<file path="src/rtl/multicore_data_arbiter.sv">
// multicore_data_arbiter
//   Round-robin arbiter that lets NUM_CORES cores share one data memory port.
//   One transaction is in flight at a time: IDLE -> ACCESS -> WAIT -> RESP.
//
// Ports
//   clock, reset_n     single clock, synchronous active-low reset
//   core_control       2 bits per core: 00 idle, 01 read, 10 write, 11 ignored
//   core_addr          ADDR_WIDTH bits per core
//   core_wdata         DATA_WIDTH bits per core
//   core_rdata         DATA_WIDTH bits per core, registered read data
//   core_ready         per-core one-cycle completion pulse
//   mem_control        command to the memory (non-zero only in ACCESS)
//   mem_addr/mem_wdata latched address / write data of the current transaction
//   mem_rdata          memory read data, valid MEM_LATENCY cycles after command
//   grant_id           index of the core currently being served
//
// state  | meaning
// IDLE   | look for a requester, latch its command on grant
// ACCESS | drive the latched command to memory for one cycle
// WAIT   | count MEM_LATENCY cycles; capture read data on the last one
// RESP   | pulse core_ready of the granted core, then update last_grant
module multicore_data_arbiter #(
  parameter int NUM_CORES   = 4,
  parameter int DATA_WIDTH  = 16,
  parameter int ADDR_WIDTH  = 16,
  parameter int MEM_LATENCY = 1,
  localparam int GW = (NUM_CORES > 1) ? $clog2(NUM_CORES) : 1
) (
  input  logic                             clock,
  input  logic                             reset_n,
  input  logic [2*NUM_CORES-1:0]           core_control,
  input  logic [NUM_CORES*ADDR_WIDTH-1:0]  core_addr,
  input  logic [NUM_CORES*DATA_WIDTH-1:0]  core_wdata,
  output logic [NUM_CORES*DATA_WIDTH-1:0]  core_rdata,
  output logic [NUM_CORES-1:0]             core_ready,
  output logic [1:0]                       mem_control,
  output logic [ADDR_WIDTH-1:0]            mem_addr,
  output logic [DATA_WIDTH-1:0]            mem_wdata,
  input  logic [DATA_WIDTH-1:0]            mem_rdata,
  output logic [GW-1:0]                    grant_id
);

  localparam int CW = 3;
  localparam logic [1:0] OP_READ = 2'b01;

  typedef enum logic [1:0] {
    IDLE   = 2'd0,
    ACCESS = 2'd1,
    WAIT   = 2'd2,
    RESP   = 2'd3
  } state_t;

  state_t                          state_q, state_d;
  logic [GW-1:0]                   last_grant_q, last_grant_d;
  logic [GW-1:0]                   grant_q, grant_d;
  logic [1:0]                      op_q, op_d;
  logic [ADDR_WIDTH-1:0]           addr_q, addr_d;
  logic [DATA_WIDTH-1:0]           wdata_q, wdata_d;
  logic [CW-1:0]                   cnt_q, cnt_d;
  logic [NUM_CORES*DATA_WIDTH-1:0] rdata_q, rdata_d;

  logic [NUM_CORES-1:0] req;
  logic                 pick_valid;
  logic [GW-1:0]        pick_idx;
  logic [GW-1:0]        cand_idx;
  int                   cand;

  // 01 and 10 are the only real commands; 11 behaves like idle.
  always_comb begin
    req = '0;
    for (int i = 0; i < NUM_CORES; i++) begin
      req[i] = core_control[2*i] ^ core_control[2*i+1];
    end
  end

  // Search upward starting just after the last served core.
  always_comb begin
    pick_valid = 1'b0;
    pick_idx   = '0;
    cand       = 0;
    cand_idx   = '0;
    for (int k = 0; k < NUM_CORES; k++) begin
      cand     = (int'(last_grant_q) + 1 + k) % NUM_CORES;
      cand_idx = GW'(cand);
      if (!pick_valid && req[cand_idx]) begin
        pick_valid = 1'b1;
        pick_idx   = cand_idx;
      end
    end
  end

  always_comb begin
    state_d      = state_q;
    last_grant_d = last_grant_q;
    grant_d      = grant_q;
    op_d         = op_q;
    addr_d       = addr_q;
    wdata_d      = wdata_q;
    cnt_d        = cnt_q;
    rdata_d      = rdata_q;
    mem_control  = 2'b00;
    core_ready   = '0;
    case (state_q)
      IDLE: begin
        if (pick_valid) begin
          grant_d = pick_idx;
          op_d    = core_control[2*pick_idx +: 2];
          addr_d  = core_addr[pick_idx*ADDR_WIDTH +: ADDR_WIDTH];
          wdata_d = core_wdata[pick_idx*DATA_WIDTH +: DATA_WIDTH];
          state_d = ACCESS;
        end
      end
      ACCESS: begin
        mem_control = op_q;
        cnt_d       = CW'(MEM_LATENCY - 1);
        state_d     = WAIT;
      end
      WAIT: begin
        if (cnt_q == '0) begin
          // last WAIT cycle: memory data is valid now
          if (op_q == OP_READ) begin
            rdata_d[grant_q*DATA_WIDTH +: DATA_WIDTH] = mem_rdata;
          end
          state_d = RESP;
        end else begin
          cnt_d = cnt_q - 1'b1;
        end
      end
      RESP: begin
        core_ready[grant_q] = 1'b1;
        last_grant_d        = grant_q;
        state_d             = IDLE;
      end
      default: state_d = IDLE;
    endcase
  end

  always_ff @(posedge clock) begin
    if (!reset_n) begin
      state_q      <= IDLE;
      last_grant_q <= GW'(NUM_CORES - 1);
      grant_q      <= '0;
      op_q         <= 2'b00;
      addr_q       <= '0;
      wdata_q      <= '0;
      cnt_q        <= '0;
      rdata_q      <= '0;
    end else begin
      state_q      <= state_d;
      last_grant_q <= last_grant_d;
      grant_q      <= grant_d;
      op_q         <= op_d;
      addr_q       <= addr_d;
      wdata_q      <= wdata_d;
      cnt_q        <= cnt_d;
      rdata_q      <= rdata_d;
    end
  end

  assign mem_addr   = addr_q;
  assign mem_wdata  = wdata_q;
  assign grant_id   = grant_q;
  assign core_rdata = rdata_q;

endmodule

</file>
<file path="config.mk">
export PLATFORM = asap7
export DESIGN_NAME = multicore_data_arbiter
export DESIGN_NICKNAME = d
export VERILOG_FILES = /design/src/rtl/multicore_data_arbiter.sv
export SDC_FILE = /design/constraint.sdc
export NUM_CORES = 1
export LEC_CHECK = 0
export BUFFER_PORTS_ARGS = -buffer_cell BUFx2_ASAP7_75t_R
export CAP_MARGIN = 20
export CORE_MARGIN = 2
export CORE_UTILIZATION = 45
export CORNER = BC
export CTS_CLUSTER_DIAMETER = 50
export DETAILED_ROUTE_END_ITERATION = 16
export PLACE_DENSITY = 0.87
export SLEW_MARGIN = 20
export SYNTH_ARGS = -nofsm -noshare
export SYNTH_HDL_FRONTEND = slang
export SYNTH_SLANG_ARGS = --single-unit
</file>
<file path="constraint.sdc">
# times in ps, capacitances in fF
create_clock -name clock -period 215 [get_ports clock]
set_input_delay 64.5 -clock clock [delete_from_list [all_inputs] [get_ports clock]]
set_output_delay 64.5 -clock clock [all_outputs]
set_load 1 [all_outputs]
</file>
Yosys cells after proc, flatten, opt, wreduce, memory -nomap -nowiden --
Cells that the tools add are included.
Word-level totals: register bits 107, input bits 154, output and inout port bits 104, word-level logic and storage cells 76
Operators by class: shift-type cells 5, eq/ne operators 7, reductions and logical operators 14, add/subtract/negate cells 6, order comparisons 6, bitwise operators 4, mux-type cells 26
Operator list (count):
- $shiftx A64 B7 Y16 | 2
- $bwmux W64 | 1
- $shift A16 B34 Y64 const A | 1
- $shiftx A16 B34 Y64 | 1
- $neg A6 Y34 | 1
- $lt A2 B3 Y1 const B | 5
- $mux W2 | 7
- $mux W1 | 9
- $bmux W1 S2 | 4
- $pmux W2 S4 | 1
- $shiftx A8 B4 Y2 | 1
- $add A2 B2 Y2 const B | 3
- $ne A2 B2 Y1 const B | 3
- $pmux W3 S2 | 1
- $reduce_and A2 Y1 | 3
- $eq A2 B1 Y1 const B | 2
- $eq A2 B2 Y1 const B | 2
- $logic_and A1 B1 Y1 | 4
- $mux W4 | 1
- $xor A1 B1 Y1 | 4
- $logic_not A1 Y1 | 3
- $logic_not A3 Y1 | 1
- $mux W3 | 1
- $reduce_and A3 Y1 | 1
- other kinds (6) | 6

Logic depth before layout (Yosys ltp) --
Gate-level depths: netlist (run 1).
depth in word-level cells 15, depth in mapped cells 7, mapped depth without buffers 5

Worst setup path before layout (run 1) --
No wires, ideal clock.
path kind input to register, start in core_control[2], end reg addr_q[0] (netlist: mem_addr[0]), path slack -14.5 ps, cell stages on the path 6, data arrival time 220.6 ps, library setup time 8.9 ps, buffers on the path 1, cell sequence XOR2x2 AOI221x1 OA21x2 BUFx6f OA211x2 OR3x1
Between the ends: cells in the longest elaborated chain, start to end 14, elaborated cells on any way between the ends 25, those cells by class shift (1); mux (16); bitwise (1); reduce/logical (7)
RTL lines:
- start, declared | RTL line 31 | input logic [2*NUM_CORES-1:0] core_control,
- $xor A1 B1 Y1 * | RTL line 72 | req[i] = core_control[2*i] ^ core_control[2*i+1];
- $bmux W1 S2 | RTL line 85 | if (!pick_valid && req[cand_idx]) begin
- $mux W1 (implied by the code) | RTL line 85
- $mux W1 | RTL line 85
- $logic_not A1 Y1 | RTL line 85
- $logic_and A1 B1 Y1 | RTL line 85
- $mux W1 | RTL line 85
- $logic_not A1 Y1 | RTL line 85
- $logic_and A1 B1 Y1 | RTL line 85
- $mux W1 | RTL line 85
- $logic_not A1 Y1 | RTL line 85
- $logic_and A1 B1 Y1 | RTL line 85
- $mux W2 or $mux W1 (tied branches) | RTL line 85
- $shiftx A64 B7 Y16 or $reduce_and A2 Y1 (tied branches)
- end signal, assigned | RTL line 153 | addr_q <= addr_d;
- end, declared | RTL line 57 | logic [ADDR_WIDTH-1:0] addr_q, addr_d;
Every way passes the cells marked *; elsewhere a longest branch is shown, timed or not. The select of a mux whose other input is x is not followed. A chain may end at the register's enable or synchronous reset.

Worst setup path in the final report (run 1) --
start reg state_q[0], end out core_ready[0]
Between the ends: cells in the longest elaborated chain, start to end 2
RTL lines:
- start, declared | RTL line 53 | state_t state_q, state_d;
- start signal, assigned | RTL line 149 | state_q <= state_d;
- $eq A2 B2 Y1 | RTL line 103 | case (state_q)
- $mux W4 | RTL line 103
- end, declared | RTL line 35 | output logic [NUM_CORES-1:0] core_ready,
Every way passes these cells.

==> results of run 1 <==
## flip-flops by register name, indices dropped and copies added, names as in the netlist
name and cells:
cnt_q 3, state_q 2, grant_id 2, mem_addr 16, mem_wdata 16, op_q 2
core_rdata 64, last_grant_q 2
## timing repair
action                     in CTS  in global routing
setup buffers                   3                  3
setup endpoints to repair       7                  6
gates resized for setup        11                  5
pin swaps                       2                  2
## logic make-up after synthesis
group,count (synthesis),synth area share (%)
XOR/XNOR,8,1.46
flip-flops,107,35.2
AND/OR/NAND/NOR,169,16.9
buffers and inverters,207,12.5
AO/OA/AOI/OAI,256,33.9
## worst max-delay path: stages (launching register included)
cell,delay [ps]
DFFHQNx1,46
BUFx6f,19
NOR2x2,11
AND3x1,22
BUFx3,15
## cell usage in the layout (no fill, tap or decap), drive strengths merged
cell type / netlist / layout
OR3: 23 / 23
OR5: 1 / 1
AOI21: 18 / 18
OA21: 38 / 38
AO211: 1 / 1
XOR2: 4 / 4
OR2: 1 / 1
DFFHQN: 107 / 107
OR4: 2 / 2
NAND2: 71 / 71
AND3: 58 / 58
OAI21: 2 / 2
AND2: 6 / 6
AOI221: 20 / 20
AO221: 1 / 1
NAND3: 1 / 1
XNOR2: 4 / 4
OA211: 134 / 134
AND4: 2 / 2
BUF: 66 / 319
AO32: 2 / 2
INV: 141 / 144
AO21: 39 / 39
NOR2: 4 / 4
AOI22: 1 / 1
## worst paths after layout
path | startpoint | slack (ps) | end | depth (start not counted)
max | state_q[0] | -14 | core_ready[0] | 4
min | core_addr[60] | 30 | mem_addr[12] | 3
min reg2reg | mem_wdata[2] | 48 | mem_wdata[2] | 2
max reg2reg | cnt_q[2] | 8 | core_rdata[35] | 6
## metrics by stage
stage                     setup TNS (ps)  std cells  instance area, µm²  hold slack [ps]
after global routing               -91.6       1105                 114             27.3
after global placement              -696       1083                 111             46.7
after detailed placement            -773       1083                 111             46.6
final                              -51.2       1105                 114             30.4
after floorplan                     -414        747                88.8             45.4
after CTS                          -58.5       1102                 113             28.2
## metal layers
| layer | track usage, % | vias to the layer above | wire length, µm |
|---|---|---|---|
| M7 | 0 | - | 0 |
| M6 | 0 | 0 | 0 |
| M5 | 3.61 | 2 | 152 |
| M4 | 7.03 | 127 | 474 |
| M3 | 15.5 | 585 | 1030 |
| M2 | 18.3 | 4014 | 845 |
| M1 | - | 3069 | - |
## power breakdown
group	leakage [µW]	total (µW)	switching (µW)	internal, µW
logic	0.0539	778	376	401
registers	0.0175	894	36.6	858
clock network	0.00174	489	266	223
total	0.0732	2160	679	1480
## area by class of cell
cell class,instances,area (µm²)
Multi-Input combinational cell,433,46.5
Timing Repair Buffer,306,24.7
Clock inverter,3,0.306
Sequential cell,107,31.2
Inverter,141,6.21
Clock buffer,13,1.78
Tap cell,102,2.97
Fill cell,957,78.1
==> results.yml, run 1 <==
sta:
  postLayoutSetupSlackWorst_ps: -14.2
  rsz0062_at_grt: "yes"
  hold_violations: 0
  period_minus_slack_ps: 229
  setup-violations-final: 6
  drv_slew: 0
  fin_crit_sh_pct: 107
  slew_headroom_pct: 65.3
  fin_worst_skew_ps: 3.44
  fmax_mhz: 4360
  tightest_slew_ps: 111
synthesis:
  synth_area_per_cell_um2: 0.119
  syn_inst: 747
  synth.top_cell.area_share_pct: 35.2
  syn-num-nets: 901
  synth_flop_cell: "DFFHQNx1"
  synthTopCellsByArea: "DFFHQNx1 (35%), OA211x2 (18%), NAND2x1 (7.0%)"
  yosysWarnings: 1
  ys_ff_latch: 107
  synth_top_area_cell: "DFFHQNx1"
  async_reset_ff_share_pct: 0
  seq_area_frac_synth_pct: 35.2
  synth.distinct_cells: 28
  synth.cell_area_um2: 88.7
  synth.most_common_cell: "INVx1"
  synthTopCellsByCount: "INVx1 (141), OA211x2 (134), DFFHQNx1 (107), NAND2x1 (71), BUFx2 (60)"
worst_setup_path:
  worstSetupStartpointType: "flop"
  end_kind: "output pin"
  worstSetupPathType: "flop to output pin"
  critPathMaxFanout: 6
  critPathRequiredTime_ps: 151
  critical_path_arrival_ps: 165
grt:
  grt_max_degree: 60
  grt_usage_pct: 8.95
  grt_pass1_wl_um: 3760
  grt-ovfl-total: 0
  grt_pass1_vias: 7130
floorplanning:
  die_w_um: 18.0
  io_pins: 258
  dieArea_um2: 325
  std_cell_rows: 51
  start_util_pct: 46.2
  die_y_um: 18.0
  core_area_um2: 192
drt:
  num_vias: 7797
  dr.pass1.iters: 4
  final_antenna_net_count: 0
  drc: 0
  avgViaCountPerCell: 7.06
  drtIter0Drc: 263
  wl_per_cell_um: 2.27
  drt_wl_total_um: 2500
pwr:
  vdd_drop_max_uv: 4300
  powerDensity_nw_per_um2: 19000
  p_leak_uw: 0.0732
  p_total_uw: 2160
final_layout:
  utilization_pct: 59.3
  n_antenna_cell: 0
  drive_above_1_share_pct: 51.7
  syn_to_final_growth_pct: 28.3
  nets: 1152
place:
  portBuffers: 257
  dpl_worst_slack_ps: -25.1
  place_hpwl_um: 1990
  place.gp.congestion: 0.562
clocking:
  cts.sinks: 107
  htree_levels: 3
  clk_latency_ps: 50
  cts.clk_slew.worst_paths_ps: 23
  cts_buffers: 9
  clockBufferDepth: 2
  cts_tree: "built"
  postCtsHoldBufs: 0
  cts_root_buf: "BUFx4"
outcome:
  outcome: "finished with violations"
  violations: "negative setup slack"
min_path:
  hold_class: "input pin to flop"
job:
  maxCapViolCount: 0
(Power assumes the default switching activity.)
==> run 2, diff against run 1 <==
Settings changed: CORE_MARGIN 2 to default.
==> results.yml, run 2 (synthesis gave the netlist of run 1 again) <==
final_layout:
  layout_commonest_cell: "BUFx2"
  fill_cells: 924
  n_antenna_cell: 0
  largest_reg_flops: 64
  drive_above_1_share_pct: 51.8
  utilization_pct: 59.5
  nets: 1156
  syn_to_final_growth_pct: 29.2
  layout_common_cells: "BUFx2 (253), INVx1 (140), OA211x2 (134), DFFHQNx1 (104), NAND2x1 (69)"
  multi_input_area_um2: 46.5
  seq_area_um2: 31.2
floorplanning:
  io_pins: 258
  core_area_um2: 193
  die_w_um: 16.0
  die_y_um: 16.0
  std_cell_rows: 51
  dieArea_um2: 257
  start_util_pct: 46.0
outcome:
  violations: "negative setup slack"
  outcome: "finished with violations"
worst_setup_path:
  critPathRequiredTime_ps: 151
  critical_path_arrival_ps: 161
  cp_top_family: "flip-flops"
  critPathMaxFanout: 4
  worstPathCellList: "BUFx6f -> NOR2x2 -> AND3x1 -> BUFx3"
  worstSetupStartpointType: "flop"
  worst_path_largest_cell_delay_ps: 47
  crit_slowest_cell: "DFFHQNx2"
  critPathBufInv: 2
  end_kind: "output pin"
  worstSetupPathType: "flop to output pin"
sta:
  period_minus_slack_ps: 225
  rsz0062_at_grt: "yes"
  fin_worst_skew_ps: 3.28
  fin_crit_sh_pct: 105
  postLayoutSetupSlackWorst_ps: -10.3
  hold_violations: 0
  tightest_slew_ps: 99.4
  slew_headroom_pct: 68.9
  drv_slew: 0
  fmax_mhz: 4440
  setup-violations-final: 5
grt:
  grt_pass1_wl_um: 3500
  grt_max_degree: 49
  grt_pass1_vias: 7311
  grt_usage_pct: 10.3
  grt-ovfl-total: 0
job:
  maxCapViolCount: 0
drt:
  drt_wl_total_um: 2240
  wl_m4_um: 366
  num_vias: 7787
  wl_per_cell_um: 2.02
  wl_m2_um: 800
  drtIter0Drc: 180
  drc: 0
  dr.pass1.iters: 4
  m3_length_um: 978
  avgViaCountPerCell: 7.02
  final_antenna_net_count: 0
clocking:
  cts_buffers: 9
  cts.sinks: 107
  clockBufferDepth: 2
  htree_levels: 3
  clk_latency_ps: 50
  cts_tree: "built"
  cts_root_buf: "BUFx4"
  cts.clk_slew.worst_paths_ps: 25
pwr:
  p_total_uw: 2220
  p_leak_uw: 0.0738
  powerDensity_nw_per_um2: 19400
  vdd_drop_max_uv: 5460
place:
  place_hpwl_um: 1730
  portBuffers: 257
  place.gp.congestion: 0.558
min_path:
  hold_class: "input pin to flop"
run 2: cell count changes in the layout (fill, tap and decap cells not counted), moves of 2 or more:
cell	change
BUFx3	+5
BUFx6f	-3
INVx1	+2
INVx2	-2
run 2: path summary, 6_finish.rpt:
check / endpoint / slack, ps / cells past startpoint / startpoint
setup / recovery: core_ready[1] / -10 / 4 / state_q[1]
hold / removal: mem_wdata[2] / 29 / 3 / core_wdata[50]
setup reg to reg: core_rdata[53] / 3 / 6 / state_q[1]
hold reg to reg: mem_wdata[6] / 48 / 2 / mem_wdata[6]
run 2: timing repair:
| action | CTS | global route |
|---|---|---|
| setup buffers | 7 | 2 |
| gates resized for setup | 11 | 0 |
| pin swaps | 1 | 3 |
| hold buffers | 0 | 0 |
| cloned | 0 | 0 |
| endpoints found under the setup margin | 6 | 8 |
| hold endpoints to repair | 0 | 0 |
run 2: worst register-to-register path, stage delays in order (launching register included):
cell	delay, ps
DFFHQNx2	47
BUFx3	20
OR5x1	38
OR3x1	26
BUFx6f	18
NAND2x1	34
OA211x2	21
run 2: layer usage:
metal	GRT usage, %	vias to the layer above	share of wire, %
M6	0	0	0
M5	3.36	0	4.2
M7	0	-	0
M1	-	3076	-
M2	22.8	3986	36
M3	18.7	620	44
M4	5.93	105	16
run 2: final cells by class:
| class | count | share of cell area, % |
|---|---|---|
| Multi-Input combinational cell | 433 | 40.6 |
| Clock buffer | 13 | 1.87 |
| Sequential cell | 107 | 27.3 |
| Inverter | 141 | 5.40 |
| Tap cell | 102 | 2.60 |
| Clock inverter | 3 | 0.484 |
| Timing Repair Buffer | 310 | 21.7 |
run 2: stage by stage:
step / worst slack, ps / instance area [µm²] / hold WS [ps] / setup TNS (ps) / cells
floorplan: -14.0 / 88.8 / 45.4 / -414 / 747
global placement: -22.2 / 111 / 46.6 / -728 / 1084
detailed placement: -26.8 / 111 / 46.6 / -815 / 1084
CTS: -13.4 / 114 / 27.9 / -55.1 / 1107
global route: -17.3 / 115 / 26.4 / -85.1 / 1109
finish: -10.3 / 115 / 29.0 / -41.2 / 1109
run 2: report_power, final:
part / internal (µW) / switching (µW) / total [µW]
clock network: 281 / 277 / 558
registers: 858 / 34.6 / 893
logic: 399 / 375 / 774
